## config.mk

```make
export PLATFORM = asap7
export DESIGN_NAME = except_commit_handler
export DESIGN_NICKNAME = d
export VERILOG_FILES = /design/src/rtl/except_commit_handler_pkg.sv /design/src/rtl/except_commit_handler_trap_target_sel.sv /design/src/rtl/except_commit_handler.sv
export SDC_FILE = /design/constraint.sdc
export NUM_CORES = 1
export LEC_CHECK = 0
export BUFFER_PORTS_ARGS = -buffer_cell BUFx2_ASAP7_75t_R
export CAP_MARGIN = 0
export CELL_PAD_IN_SITES_DETAIL_PLACEMENT = 0
export CELL_PAD_IN_SITES_GLOBAL_PLACEMENT = 1
export CORE_AREA = 1 1 32.7 26.6
export CORNER = TC
export CTS_CLUSTER_DIAMETER = 10
export DETAILED_ROUTE_END_ITERATION = 6
export DIE_AREA = 0 0 33.7 27.6
export PLACE_DENSITY = 0.83
export SLEW_MARGIN = 10
export SYNTH_ARGS = -nofsm -noshare
export SYNTH_HDL_FRONTEND = slang
export SYNTH_SLANG_ARGS = --single-unit
```

## constraint.sdc

```tcl
# times in ps, capacitances in fF
create_clock -name clk -period 355 [get_ports clk]
set_input_delay 35.5 -clock clk [delete_from_list [all_inputs] [get_ports clk]]
set_output_delay 35.5 -clock clk [all_outputs]
set_load 5 [all_outputs]
```

## src/rtl/except_commit_handler_pkg.sv

```systemverilog
// Shared exception types, CSR addresses and the status-word rewrite helpers
// used when committing a trap or an xRET.
package ExceptStruct;

    typedef struct packed {
        logic        except;
        logic [63:0] epc;
        logic [63:0] ecause;
        logic [63:0] etval;
    } ExceptPack;

    localparam logic [11:0] CSR_MSTATUS = 12'h300;
    localparam logic [11:0] CSR_MEPC    = 12'h341;
    localparam logic [11:0] CSR_MCAUSE  = 12'h342;
    localparam logic [11:0] CSR_MTVAL   = 12'h343;
    localparam logic [11:0] CSR_SEPC    = 12'h141;
    localparam logic [11:0] CSR_SCAUSE  = 12'h142;
    localparam logic [11:0] CSR_STVAL   = 12'h143;

    // Trap entry: stash the interrupt enable into xPIE, clear xIE and record the old privilege.
    function automatic logic [63:0] trap_status(input logic [63:0] ms, input logic [1:0] p,
                                                input logic to_s);
        logic [63:0] s;
        s = ms;
        if (to_s) begin
            s[5]     = ms[1];
            s[1]     = 1'b0;
            s[8]     = p[0];
        end else begin
            s[7]     = ms[3];
            s[3]     = 1'b0;
            s[12:11] = p;
        end
        return s;
    endfunction

    function automatic logic [63:0] mret_status(input logic [63:0] ms);
        logic [63:0] s;
        s        = ms;
        s[3]     = ms[7];
        s[7]     = 1'b1;
        s[12:11] = 2'b00;
        return s;
    endfunction

    function automatic logic [63:0] sret_status(input logic [63:0] ms);
        logic [63:0] s;
        s    = ms;
        s[1] = ms[5];
        s[5] = 1'b1;
        s[8] = 1'b0;
        return s;
    endfunction

endpackage

```

## src/rtl/except_commit_handler_trap_target_sel.sv

```systemverilog
// Decides whether a trap is delegated to S-mode and returns the matching
// trap vector with its mode bits cleared.
module trap_target_sel
    import ExceptStruct::*;
#(
    parameter bit SUPPORT_S = 1'b1
) (
    input  logic [1:0]  priv,
    input  logic        ecause_int,
    input  logic [5:0]  ecause_code,
    input  logic [63:0] medeleg,
    input  logic [63:0] mtvec,
    input  logic [63:0] stvec,
    output logic        to_s,
    output logic [63:0] tvec_pc
);

    always_comb begin
        to_s    = SUPPORT_S && (priv != 2'd3) && !ecause_int && medeleg[ecause_code];
        tvec_pc = (to_s ? stvec : mtvec) & ~64'h3;
    end

endmodule

```

## src/rtl/except_commit_handler.sv

```systemverilog
// Serialises trap and xRET commits into one CSR write per cycle, followed by a
// single-cycle fetch redirect, flush and privilege update.
module except_commit_handler
    import ExceptStruct::*;
#(
    parameter bit SUPPORT_S = 1'b1
) (
    input  logic        clk,
    input  logic        rst,
    input  ExceptPack   except_wb,
    input  logic        valid_wb,
    input  logic        mret_wb,
    input  logic        sret_wb,
    input  logic [1:0]  priv,
    input  logic [63:0] mstatus,
    input  logic [63:0] medeleg,
    input  logic [63:0] mtvec,
    input  logic [63:0] stvec,
    input  logic [63:0] mepc,
    input  logic [63:0] sepc,
    output logic        csr_we,
    output logic [11:0] csr_waddr,
    output logic [63:0] csr_wdata,
    output logic        priv_we,
    output logic [1:0]  priv_next,
    output logic        redirect,
    output logic [63:0] redirect_pc,
    output logic        stall_all,
    output logic        flush_all,
    output logic        busy
);

    typedef enum logic [2:0] {
        S_IDLE, S_W_EPC, S_W_CAUSE, S_W_TVAL, S_W_STATUS, S_RET_STATUS, S_REDIRECT
    } state_e;

    typedef enum logic [1:0] {K_TRAP, K_MRET, K_SRET} kind_e;

    state_e      state_q, state_d;
    kind_e       kind_q, kind_d;
    ExceptPack   pack_q, pack_d;
    logic [63:0] mstatus_q, mstatus_d;
    logic [1:0]  priv_q, priv_d;
    logic        to_s_q, to_s_d;
    logic [63:0] target_pc_q, target_pc_d;

    logic        csr_we_q, csr_we_d;
    logic [11:0] csr_waddr_q, csr_waddr_d;
    logic [63:0] csr_wdata_q, csr_wdata_d;
    logic        priv_we_q, priv_we_d;
    logic [1:0]  priv_next_q, priv_next_d;
    logic        redirect_q, redirect_d;
    logic [63:0] redirect_pc_q, redirect_pc_d;
    logic        flush_q, flush_d;

    logic        sel_to_s;
    logic [63:0] sel_tvec_pc;
    logic        idle, accept_trap, accept_ret;

    trap_target_sel #(.SUPPORT_S(SUPPORT_S)) u_trap_target_sel (
        .priv        (priv),
        .ecause_int  (except_wb.ecause[63]),
        .ecause_code (except_wb.ecause[5:0]),
        .medeleg     (medeleg),
        .mtvec       (mtvec),
        .stvec       (stvec),
        .to_s        (sel_to_s),
        .tvec_pc     (sel_tvec_pc)
    );

    always_comb begin
        idle        = (state_q == S_IDLE);
        accept_trap = idle && valid_wb && except_wb.except;
        accept_ret  = idle && valid_wb && !except_wb.except && (mret_wb || sret_wb);
    end

    // Everything needed after accept is captured here; inputs are ignored until IDLE again.
    always_comb begin
        state_d     = state_q;
        kind_d      = kind_q;
        pack_d      = pack_q;
        mstatus_d   = mstatus_q;
        priv_d      = priv_q;
        to_s_d      = to_s_q;
        target_pc_d = target_pc_q;
        case (state_q)
            S_IDLE: begin
                if (accept_trap) begin
                    state_d     = S_W_EPC;
                    kind_d      = K_TRAP;
                    pack_d      = except_wb;
                    mstatus_d   = mstatus;
                    priv_d      = priv;
                    to_s_d      = sel_to_s;
                    target_pc_d = sel_tvec_pc;
                end else if (accept_ret) begin
                    state_d     = S_RET_STATUS;
                    kind_d      = mret_wb ? K_MRET : K_SRET;
                    pack_d      = except_wb;
                    mstatus_d   = mstatus;
                    priv_d      = priv;
                    to_s_d      = !mret_wb;
                    target_pc_d = mret_wb ? mepc : sepc;
                end
            end
            S_W_EPC:      state_d = S_W_CAUSE;
            S_W_CAUSE:    state_d = S_W_TVAL;
            S_W_TVAL:     state_d = S_W_STATUS;
            S_W_STATUS:   state_d = S_REDIRECT;
            S_RET_STATUS: state_d = S_REDIRECT;
            default:      state_d = S_IDLE;
        endcase
    end

    // Outputs are decoded from the next state so they appear registered in that state.
    always_comb begin
        csr_we_d      = 1'b0;
        csr_waddr_d   = '0;
        csr_wdata_d   = '0;
        priv_we_d     = 1'b0;
        priv_next_d   = '0;
        redirect_d    = 1'b0;
        redirect_pc_d = '0;
        flush_d       = 1'b0;
        case (state_d)
            S_W_EPC: begin
                csr_we_d    = 1'b1;
                csr_waddr_d = to_s_d ? CSR_SEPC : CSR_MEPC;
                csr_wdata_d = pack_d.epc;
            end
            S_W_CAUSE: begin
                csr_we_d    = 1'b1;
                csr_waddr_d = to_s_d ? CSR_SCAUSE : CSR_MCAUSE;
                csr_wdata_d = pack_d.ecause;
            end
            S_W_TVAL: begin
                csr_we_d    = 1'b1;
                csr_waddr_d = to_s_d ? CSR_STVAL : CSR_MTVAL;
                csr_wdata_d = pack_d.etval;
            end
            S_W_STATUS: begin
                csr_we_d    = 1'b1;
                csr_waddr_d = CSR_MSTATUS;
                csr_wdata_d = trap_status(mstatus_d, priv_d, to_s_d);
            end
            S_RET_STATUS: begin
                csr_we_d    = 1'b1;
                csr_waddr_d = CSR_MSTATUS;
                csr_wdata_d = (kind_d == K_MRET) ? mret_status(mstatus_d) : sret_status(mstatus_d);
            end
            S_REDIRECT: begin
                redirect_d    = 1'b1;
                redirect_pc_d = target_pc_d;
                priv_we_d     = 1'b1;
                flush_d       = 1'b1;
                case (kind_d)
                    K_TRAP:  priv_next_d = to_s_d ? 2'd1 : 2'd3;
                    K_MRET:  priv_next_d = mstatus_d[12:11];
                    default: priv_next_d = {1'b0, mstatus_d[8]};
                endcase
            end
            default: ;
        endcase
    end

    always_ff @(posedge clk or negedge rst) begin
        if (!rst) begin
            state_q       <= S_IDLE;
            kind_q        <= K_TRAP;
            pack_q        <= '0;
            mstatus_q     <= '0;
            priv_q        <= '0;
            to_s_q        <= 1'b0;
            target_pc_q   <= '0;
            csr_we_q      <= 1'b0;
            csr_waddr_q   <= '0;
            csr_wdata_q   <= '0;
            priv_we_q     <= 1'b0;
            priv_next_q   <= '0;
            redirect_q    <= 1'b0;
            redirect_pc_q <= '0;
            flush_q       <= 1'b0;
        end else begin
            state_q       <= state_d;
            kind_q        <= kind_d;
            pack_q        <= pack_d;
            mstatus_q     <= mstatus_d;
            priv_q        <= priv_d;
            to_s_q        <= to_s_d;
            target_pc_q   <= target_pc_d;
            csr_we_q      <= csr_we_d;
            csr_waddr_q   <= csr_waddr_d;
            csr_wdata_q   <= csr_wdata_d;
            priv_we_q     <= priv_we_d;
            priv_next_q   <= priv_next_d;
            redirect_q    <= redirect_d;
            redirect_pc_q <= redirect_pc_d;
            flush_q       <= flush_d;
        end
    end

    // The accept-cycle stall depends on live inputs, so it is gated by reset explicitly.
    always_comb begin
        csr_we      = csr_we_q;
        csr_waddr   = csr_waddr_q;
        csr_wdata   = csr_wdata_q;
        priv_we     = priv_we_q;
        priv_next   = priv_next_q;
        redirect    = redirect_q;
        redirect_pc = redirect_pc_q;
        flush_all   = flush_q;
        busy        = !idle;
        stall_all   = rst && ((accept_trap || accept_ret) ||
                              (!idle && (state_q != S_REDIRECT)));
    end

endmodule

```

=== Yosys cells after proc, flatten, opt, wreduce, memory -nomap -nowiden ===
Index checks and enable logic that the tools add are counted.

* Magnitude comparators: 1
* Equal/unequal tests: 14
* Mux-type cells: 44
* Reductions and logical operators: 20

{| class="wikitable"
|+ Operators by type and width
! kind !! number
|-
| 2-to-1 mux 192 bit || 3
|-
| 2-to-1 mux 64 bit || 9
|-
| one-hot mux 64 bit (5 select lines) || 1
|-
| one-hot mux 10 bit (4 select lines) || 1
|-
| 2-to-1 mux 10 bit || 3
|-
| 2-to-1 mux 2 bit || 10
|-
| == test 3 bit, second input constant || 5
|-
| one-hot mux 3 bit (5 select lines) || 1
|-
| 2-to-1 mux 13 bit || 1
|-
| == test 3 x 2 -> 1 bit, second input constant || 4
|-
| 2-to-1 mux 1 bit || 11
|-
| logical AND 1 bit || 8
|-
| < comparator 6 x 7 -> 1 bit, second input constant || 1
|-
| binary-select mux 1 bit (select 6 bit) || 1
|-
| == test 3 x 1 -> 1 bit, second input constant || 2
|-
| 2-to-1 mux 3 bit || 2
|-
| OR reduction 5 bit || 1
|-
| logical NOT 1 bit || 4
|-
| one-hot mux 2 bit (2 select lines) || 1
|-
| OR reduction 2 bit || 2
|-
| logical NOT 3 bit || 1
|-
| logical OR 1 bit || 3
|-
| inequality test 3 bit, second input constant || 1
|-
| == test 2 x 1 -> 1 bit, second input constant || 1
|-
| 2 further kinds || 2
|}

* Flip-flop bits (word level): 472
* Input port bits: 584
* Word-level logic and storage cells: 94

=== Logic depth before layout (Yosys ltp) ===
Gate-level depths: netlist of run 1.

* Depth in word-level cells: 10
* Gate-level depth with buffers: 10
* Mapped depth without buffers: 7

=== Hierarchy ===
Synthesis of run 1 repeated with hierarchy kept, for this count alone.

* Cell total of the unflattened synthesis: 2222
* Area total of the unflattened synthesis: 323.516 µm²

{| class="wikitable"
|+ Modules (own cells, without submodules)
! module !! times used !! cells an instance !! area an instance (µm²) !! seq. area each (µm²)
|-
| except_commit_handler || 1 || 1946 || 297.490 || 151.632
|-
| trap_target_sel || 1 || 276 || 26.025 || 0.000
|}

=== Worst setup path after synthesis of run 1 ===
OpenSTA, ideal clock, no wires.

* Path kind: flip-flop to output port
* From: register state_q[0]
* To: output port stall_all
* Arrival: 317.4 ps
* Required time: 319.5 ps
* Setup slack: 2.1 ps
* Cell stages (with the launch flop): 9
* Buffers on the path: 4
* Cell sequence: DFFASRHQNx1 AND5x2 AO21x1 BUFx3 BUFx6f BUFx3 BUFx2 OR4x1 AND2x2

* Cells in the longest elaborated chain, start to end: 7

{| class="wikitable"
|+ Ends and longest elaborated chain
! element !! RTL line !! RTL
|-
| start, declared || except_commit_handler.sv:39 || <nowiki>state_e state_q, state_d;</nowiki>
|-
| start signal, assigned || except_commit_handler.sv:184 || <nowiki>state_q <= state_d;</nowiki>
|-
| logical NOT 3 bit || except_commit_handler.sv:72 || <nowiki>idle = (state_q == S_IDLE);</nowiki>
|-
| logical AND 1 bit || except_commit_handler.sv:73, except_commit_handler.sv:74 ||
|-
| logical AND 1 bit (2 in a row) || except_commit_handler.sv:74 || <nowiki>accept_ret = idle && valid_wb && !except_wb.except && (mret_wb || sret_wb);</nowiki>
|-
| logical OR 1 bit || except_commit_handler.sv:213 || <nowiki>stall_all = rst && ((accept_trap || accept_ret) ||</nowiki>
|-
| logical OR 1 bit * || except_commit_handler.sv:213 ||
|-
| logical AND 1 bit * || except_commit_handler.sv:213 ||
|-
| end, declared || except_commit_handler.sv:28 || <nowiki>output logic stall_all,</nowiki>
|}

Every way passes the cells marked *; elsewhere a longest branch is shown, timed or not.

==> results of run 1 <==
[cell families after synthesis]
kind of cell,count (synthesis)
simple gates,609
compound gates,627
flops,400
other cells,2
buf+inv,383
[per-layer routing]
metal  share of wire [%]  vias to the layer above
M7                     0                        -
M6                     0                        0
M5                   5.2                        4
M4                    15                      470
M3                    47                     2676
M2                    33                    15061
M1                     -                    10380
[registers in the layout, summed over array words and instances (netlist names)]
signal       count
mstatus_q       64
state_q          3
priv_next        2
flush_all        1
csr_wdata       64
to_s_q           1
redirect_pc     64
target_pc_q     64
kind_q           2
priv_q           2
pack_q         128
csr_waddr        5
[path summary, 6_finish.rpt]
check,start,endpoint,slack (ps),cells after the start
min in group asynchronous,rst,csr_wdata[60],38,4
max in group asynchronous,rst,mstatus_q[55],245,4
setup / recovery,state_q[2],csr_wdata[13],-28,9
setup reg to reg,state_q[2],csr_wdata[13],-28,9
hold reg to reg,pack_q[56],pack_q[56],73,2
hold / removal,sepc[27],redirect_pc[27],2,6
[cell usage after synthesis, types with 2 or more instances]
master,number,area [sq um]
OA211x2,133,15.5
DFFASRHQNx1,400,152
OA221x2,2,0.467
BUFx3,21,1.84
AND2x2,78,6.82
OR2x2,138,12.1
AO32x1,59,6.88
AO21x1,335,29.3
BUFx6f,10,1.46
BUFx2,139,10.1
INVx1,209,9.14
AND3x1,6,0.525
OA21x2,4,0.408
OR5x1,2,0.233
OR4x1,2,0.204
AO22x1,5,0.656
NOR2x1,198,17.3
AO222x2,2,0.350
AO33x2,11,1.60
AO221x1,66,9.62
OAI21x1,9,1.05
BUFx4f,3,0.350
NAND2x1,175,15.3
OR3x1,7,0.612
[power groups by stage]
stage / logic (mW) / registers (mW) / clock network (mW)
6_report: 3.66 / 2.35 / 1.15
5_1_grt: 3.80 / 2.37 / 1.20
4_1_cts: 3.49 / 2.35 / 1.16
3_5_place_dp: 2.94 / 2.38 / 0
3_3_place_gp: 2.92 / 2.37 / 0
2_1_floorplan: 2.32 / 2.35 / 0
[cell type report]
type,count,area [sq um]
clock buffers,32,9.10
clock inverters,18,3.37
fillers,3856,351
inverters,210,9.24
multi-input cells,1236,120
flip-flops and latches,400,152
well taps,236,6.88
tie cells,407,17.8
repair buffers,1741,134
[critical path, delay by kind of cell (launching register included)]
kind	cells	cell delay (ps)
flops	1	67
buf+inv	3	75
simple gates	2	68
compound gates	4	121
[stage by stage]
step	TNS [ps]	util [%]	total power, mW
CTS	-762	53.8	7.00
detailed placement	-1539	45.9	5.32
finish	-425	56.3	7.16
global route	-866	56.3	7.37
global placement	-1430	45.9	5.29
floorplan	0	-	4.67
[timing repair]
action / in CTS / in global routing
setup buffers: 7 / 1
cloned: 2 / 3
hold buffers: 674 / 247
endpoints found under the hold margin: 394 / 140
setup endpoints to repair: 2 / 65
pin swaps: 2 / 1
==> qor.csv, run 1 <==
metric;value;unit
start_util;36.6;%
slowest_stage;DFFASRHQNx1;
portBuffers;720;
internal-power;4.55;mW
finalCriticalPeriod;383;ps
die_area;930;sq um
layout_common_cells;1638 x BUFx2, 400 x DFFASRHQNx1, 400 x TIEHIx1, 334 x AO21x1, 208 x INVx1;
grt_pass1_wl;14100;um
viasPerCell;6.68;
layout.nets;4607;
die_x;33.7;um
synthAdderAreaFrac;0;%
clock-skew-final;12.9;ps
synth_compound_area_share;22.4;%
finalCritPeriodShare;108;%
grt_pass1_vias;25375;
grtUsagem3;23.0;%
rows;94;
post_drt_wl_per_cell;2.33;um
firstDrtPassIters;5;
dpl.hpwl;6570;um
crit_type;reg2reg;
p_sw;2.61;mW
drv_cap;0;
worstPathArrival;471;ps
final_cell_count_no_fill;4280;
synth_comb_area_leader;compound AO/OA/AOI/OAI gates;
pwr-share-clk;16.1;%
drt-initial-drc-count;798;
yosysWarningCount;1;
drive_gt1_share;53.6;%
worstPathRequired;443;ps
place_inst;3296;
grt_max_degree;84;
m2_usage;26.5;%
m2_length;3250;um
clkTransAtPathRegs;21;ps
comb_power_share;51.1;%
synth-seq-area-share;51.5;%
violations;setup timing;
worst_slew_pin_slew;142;ps
syn_inst;2021;
timing.fmax;2610;MHz
grt_use_total;11.8;%
crit_chain;AND4x2 > AO21x2 > BUFx3 > BUFx12f > BUFx16f > NOR2x1 > AO21x1 > AO32x1 > AO221x1;
clockBufferDepth;3;
place_congestion;0.585;
synth-xor-area-share;0;%
p_sw_share;36.4;%
cts_tree;built;
layout_setup_ws;-28.0;ps
root_buffer;BUFx8;
drc_errors;0;
worstPathMaxFanout;61;
fin_hold_ws;1.62;ps
async_reset_ff_share;100;%
clkSinkCount;400;
ys_seq_elements;400;
placed_area;369;sq um
die_height;27.6;um
timing.max_slew.rel_slack;55.7;%
setup_viol;36;
cp-end-kind;flop;
clock_latency;102;ps
grt.overflow.total;0;
pwr-share-seq;32.8;%
gr-usage-m4;5.28;%
cp-start-kind;flop;
wl_m4;1510;um
powerDensity;15800;nW/um^2
numCtsBuffers;27;
final_common_cell;BUFx2;
status;finished with violations;
dp_slack;-29.9;ps
hold_viol;0;
ant_nets;0;
via_count;28591;
core;803;sq um
antennaDiodeCount;0;
rsz0062_at_grt;yes;
synth-simple-area-share;18.2;%
p_leak;342;nW
crit_path_max_incr_delay;67;ps
min_path_type;in2reg;
routed_wl;9960;um
synth.distinct_cells;31;
ir_drop;0.00872;V
final_cell_area;452;sq um
syn-cell-area;294;sq um
ys.flop_type;DFFASRHQNx1;
grt_busiest_layer;M2;
syn_area_per_cell;0.146;sq um
slew_violations;0;
wl_m3;4690;um
num_io_pins;732;
htree_levels;1;
area_growth_syn_to_layout;53.5;%
Note: power is estimated with default switching activity, not from simulation.
==> run 2: changes to the inputs <==
PLACE_DENSITY = 0.79   (was 0.83)
==> run 2 against run 1 <==
The run still ends with setup timing unresolved; combinational power increased by 3%; sequential share of layout area increased by 0.17 points; count of clock-buffer cells in the layout increased by 3; critical path type unchanged; via count increased by 0.44%; power increased by 0.28%; hold slack improved by 1.7 ps; sequential cell count unchanged; clock power decreased by 8%; final cell count decreased by 0.89%.
==> qor.csv, run 2 (synthesis results as in run 1) <==
metric;value;unit
status;finished with violations;
violations;setup timing;
drt-initial-drc-count;836;
hold_viol;0;
root_buffer;BUFx8;
startpoint;state_q[1];
p_sw_share;36.2;%
timing.fmax;2740;MHz
drc_errors;0;
grt_use_total;12.0;%
p_leak;342;nW
portBuffers;720;
layout.nets;4572;
pwr-share-clk;14.8;%
rsz0062_at_grt;yes;
layout_setup_ws;-10.1;ps
worstPathRequired;434;ps
crit_end;target_pc_q[62];
utilization;56.0;%
path_buf_inv;2;
min_path_type;in2reg;
die_area;930;sq um
post_drt_wl_per_cell;2.37;um
setup_viol;29;
drive_gt1_share;53.3;%
worstPathMaxFanout;54;
drv_cap;0;
layout_common_cells;1599 x BUFx2, 400 x DFFASRHQNx1, 400 x TIEHIx1, 334 x AO21x1, 207 x INVx1;
clock_latency;101;ps
fin_setup_tns;-103;ps
p_sw;2.60;mW
worst_slew_pin_slew;199;ps
largest_reg_flops;128;
pwr-share-seq;32.8;%
clock-skew-final;11.8;ps
htree_levels;1;
fin_hold_ws;3.28;ps
cts_tree;built;
rr_worst_depth;8;
finalCriticalPeriod;365;ps
cp_common_cell;OA211x2;
core;803;sq um
powerDensity;16000;nW/um^2
slowest_stage;OA211x2;
crit_type;reg2reg;
cp-start-kind;flop;
grt_pass1_vias;26275;
grt_pass1_wl;14300;um
ir_drop;0.00607;V
internal-power;4.58;mW
crit_chain;AND4x2 > BUFx3 > AND3x2 > BUFx10 > OA211x2 > AO21x1 > NAND2x1 > OA211x2;
start_util;36.6;%
top_register;pack_q;
worstPathArrival;445;ps
via_count;28718;
clkTransAtPathRegs;19;ps
firstDrtPassIters;4;
grt_max_degree;79;
slew_violations;0;
clockBufferDepth;3;
clkSinkCount;400;
numCtsBuffers;25;
dpl.hpwl;6790;um
routed_wl;10100;um
rows;94;
timing.max_slew.rel_slack;38.0;%
critical_path_depth;8;
dp_slack;-30.8;ps
finalCritPeriodShare;103;%
antennaDiodeCount;0;
viasPerCell;6.77;
cp-end-kind;flop;
final_common_cell;BUFx2;
crit_family;compound AO/OA/AOI/OAI gates;
place_congestion;0.617;
num_io_pins;732;
die_x;33.7;um
worst-r2r-setup-slack;-10;ps
grt.overflow.total;0;
ant_nets;0;
r2r_start;state_q[1];
crit_path_max_incr_delay;72;ps
die_height;27.6;um
comb_power_share;52.3;%
area_growth_syn_to_layout;52.7;%
worstReg2RegEnd;target_pc_q[62];
-- run 2: cell types whose count changed in the layout (fill, tap and decap cells not counted), moves of 3 or more --
cell     previous run  this run
BUFx2            1638      1599
INVx5               3         0
NOR2x1            197       191
BUFx3              47        51
BUFx16f            27        30
NOR2x2              1         7
BUFx6f             32        36
-- run 2: worst min path at each step --
stage / startpoint / end / slack (ps) / cells after the start
floorplan: rst / csr_waddr[0] / 14 / 0
global placement: rst / csr_wdata[32] / 46 / 1
detailed placement: rst / mstatus_q[32] / 47 / 1
CTS: except_wb[71] / pack_q[71] / -38 / 2
global route: stvec[37] / target_pc_q[37] / -0.4 / 4
finish: mtvec[61] / target_pc_q[61] / 3 / 4
-- run 2: per-layer routing --
layer,track usage (%),share of wire [%],wire length [um],vias to the layer above
M7,0,0,0,-
M6,0,0.0099,1,0
M5,3.47,5.5,556,6
M4,4.91,14,1430,473
M3,23.9,48,4780,2660
M2,26.7,33,3290,15272
M1,-,-,-,10307
-- run 2: layout make-up --
class                           instances  area [sq um]
Fill cell                            3792           354
Tap cell                              236          6.88
Tie cell                              407          17.8
Timing Repair Buffer                 1708           133
Multi-Input combinational cell       1236           120
Clock inverter                         10          2.01
Sequential cell                       400           152
Clock buffer                           35          8.82
Inverter                              210          9.26
-- run 2: metrics by stage --
stage	instance area, sq um	power [mW]	cells
floorplan	312	4.67	2426
global placement	370	5.31	3301
detailed placement	370	5.34	3301
CTS	430	6.95	4022
global route	449	7.39	4242
finish	449	7.18	4242
-- run 2: worst reg2reg max path: cells and delay by family, from the launching register on --
kind / cells / stage delay, ps
DFF: 1 / 69
buffers and inverters: 2 / 51
AOI/OAI and AO/OA: 3 / 159
and+or+nand+nor: 3 / 68
-- run 2: power groups by stage --
stage	Clock (mW)	Sequential, mW	Combinational, mW
6_report	1.06	2.36	3.76
5_1_grt	1.11	2.38	3.90
4_1_cts	1.07	2.35	3.53
3_5_place_dp	0	2.38	2.96
3_3_place_gp	0	2.37	2.93
2_1_floorplan	0	2.35	2.32
-- run 2: timing repair --
item,CTS,global route
hold endpoints to repair,446,120
gates cloned,0,12
endpoints found under the setup margin,3,105
pin swaps,3,16
hold buffers,671,206
setup buffers,6,2
==> run 3: changes to the inputs <==
CAP_MARGIN = 30   (was 0)
SKIP_LAST_GASP = 1   (was unset)
==> run 3 against run 2 <==
The flow still finishes with violations (setup timing); fmax fell by 0.43%; critical path depth rose by 1; sequential power barely moved; clock power barely moved; combinational power barely moved; hold slack improved by 1.0 ps; final cell count barely moved; largest power group unchanged.
==> qor.csv, run 3 (synthesis results as in run 1) <==
metric;value;unit
comb_power_share;52.2;%
min_path_type;in2reg;
via_count;28646;
dpl.hpwl;6790;um
root_buffer;BUFx8;
setup_viol;20;
pwr-share-clk;14.9;%
layout.nets;4574;
largest_reg_flops;128;
top_register;pack_q;
slew_violations;0;
worstPathRequired;445;ps
numCtsBuffers;25;
final_cell_area;449;sq um
p_leak;342;nW
grt_use_total;11.9;%
ant_nets;0;
clkSinkCount;400;
ir_drop;0.00588;V
timing.fmax;2730;MHz
drv_cap;0;
viasPerCell;6.75;
grt.overflow.total;0;
finalCritPeriodShare;103;%
wl_m4;1420;um
final_common_cell;BUFx2;
clkTransAtPathRegs;16;ps
drive_gt1_share;53.3;%
fill_cells;3773;
clock_latency;102;ps
area_growth_syn_to_layout;52.7;%
grt_pass1_vias;26313;
die_x;33.7;um
die_area;930;sq um
core;803;sq um
p_sw_share;36.2;%
finalCriticalPeriod;367;ps
antennaDiodeCount;0;
post_drt_wl_per_cell;2.35;um
worstPathArrival;456;ps
crit_type;reg2reg;
num_io_pins;732;
clock-skew-final;13.6;ps
htree_levels;1;
p_sw;2.59;mW
firstDrtPassIters;4;
drt-initial-drc-count;795;
grt_max_degree;79;
rows;94;
cts_tree;built;
layout_common_cells;1603 x BUFx2, 400 x DFFASRHQNx1, 400 x TIEHIx1, 334 x AO21x1, 207 x INVx1;
cp-end-kind;flop;
fin_setup_tns;-78.6;ps
worstPathMaxFanout;42;
rsz0062_at_grt;yes;
violations;setup timing;
start_util;36.6;%
grt_pass1_wl;14300;um
status;finished with violations;
timing.max_slew.rel_slack;31.3;%
worst_slew_pin_slew;220;ps
drc_errors;0;
placed_area;370;sq um
die_height;27.6;um
m2_length;3290;um
place_congestion;0.617;
hold_viol;0;
layout_setup_ws;-11.7;ps
powerDensity;15900;nW/um^2
wl_m3;4750;um
cp-start-kind;flop;
internal-power;4.57;mW
portBuffers;720;
clockBufferDepth;3;
routed_wl;9990;um
pwr-share-seq;32.9;%
utilization;56.0;%
-- run 3: area by class of cell --
class                           instances  area, sq um  share of cell area, %
Clock buffer                           35         8.82                   1.96
Sequential cell                       400          152                   33.7
Tap cell                              236         6.88                   1.53
Tie cell                              407         17.8                   3.96
Timing Repair Buffer                 1710          133                   29.6
Inverter                              210         9.26                   2.06
Clock inverter                         10         2.01                  0.448
Multi-Input combinational cell       1236          120                   26.7
-- run 3: final timing paths --
| path | start | end | slack [ps] | cells past startpoint |
|---|---|---|---|---|
| worst max register to register | state_q[1] | csr_wdata[35] | -12 | 9 |
| max in group asynchronous | rst | csr_wdata[34] | 212 | 5 |
| worst min-delay path | stvec[30] | target_pc_q[30] | 4 | 4 |
| worst min register to register | pack_q[67] | pack_q[67] | 74 | 2 |
| worst max-delay path | state_q[1] | csr_wdata[35] | -12 | 9 |
| min in group asynchronous | rst | mstatus_q[32] | 17 | 4 |
-- run 3: what timing repair did --
item / CTS / global route
setup buffers: 6 / 1
hold buffers: 671 / 210
pin swaps: 3 / 15
setup endpoints to repair: 3 / 101
gates cloned: 0 / 11
hold endpoints to repair: 446 / 127
-- run 3: metal layers --
metal / vias up / track usage [%] / part of all wire [%]
M7: - / 0 / 0
M6: 0 / 0 / 0
M5: 6 / 3.51 / 5.3
M4: 480 / 4.73 / 14
M3: 2630 / 23.8 / 48
M2: 15219 / 26.8 / 33
M1: 10311 / - / -
-- run 3: power groups by stage --
stage               Combinational, mW  Sequential (mW)  Clock [mW]
global placement                 2.93             2.37           0
finish                           3.73             2.36        1.07
detailed placement               2.96             2.38           0
floorplan                        2.32             2.35           0
global route                     3.88             2.38        1.11
CTS                              3.52             2.35        1.07
-- run 3: critical path: stages (launching register included) --
cell and delay [ps]:
DFFASRHQNx1 67, AND4x2 43, AO21x2 26, BUFx3 23, BUFx16f 27, BUFx12f 30
NOR2x1 23, AO21x1 29, AO32x1 31, AO221x1 31
-- run 3: metrics by stage --
stage / instances / worst slack, ps / hold WS (ps) / power, mW
after floorplan: 2426 / 2.06 / 14.3 / 4.67
after global placement: 3301 / -26.0 / 46.1 / 5.31
after detailed placement: 3301 / -30.8 / 46.6 / 5.34
after CTS: 4022 / -13.4 / -37.2 / 6.94
final: 4244 / -11.7 / 4.30 / 7.16
after global routing: 4244 / -21.5 / -0.409 / 7.37
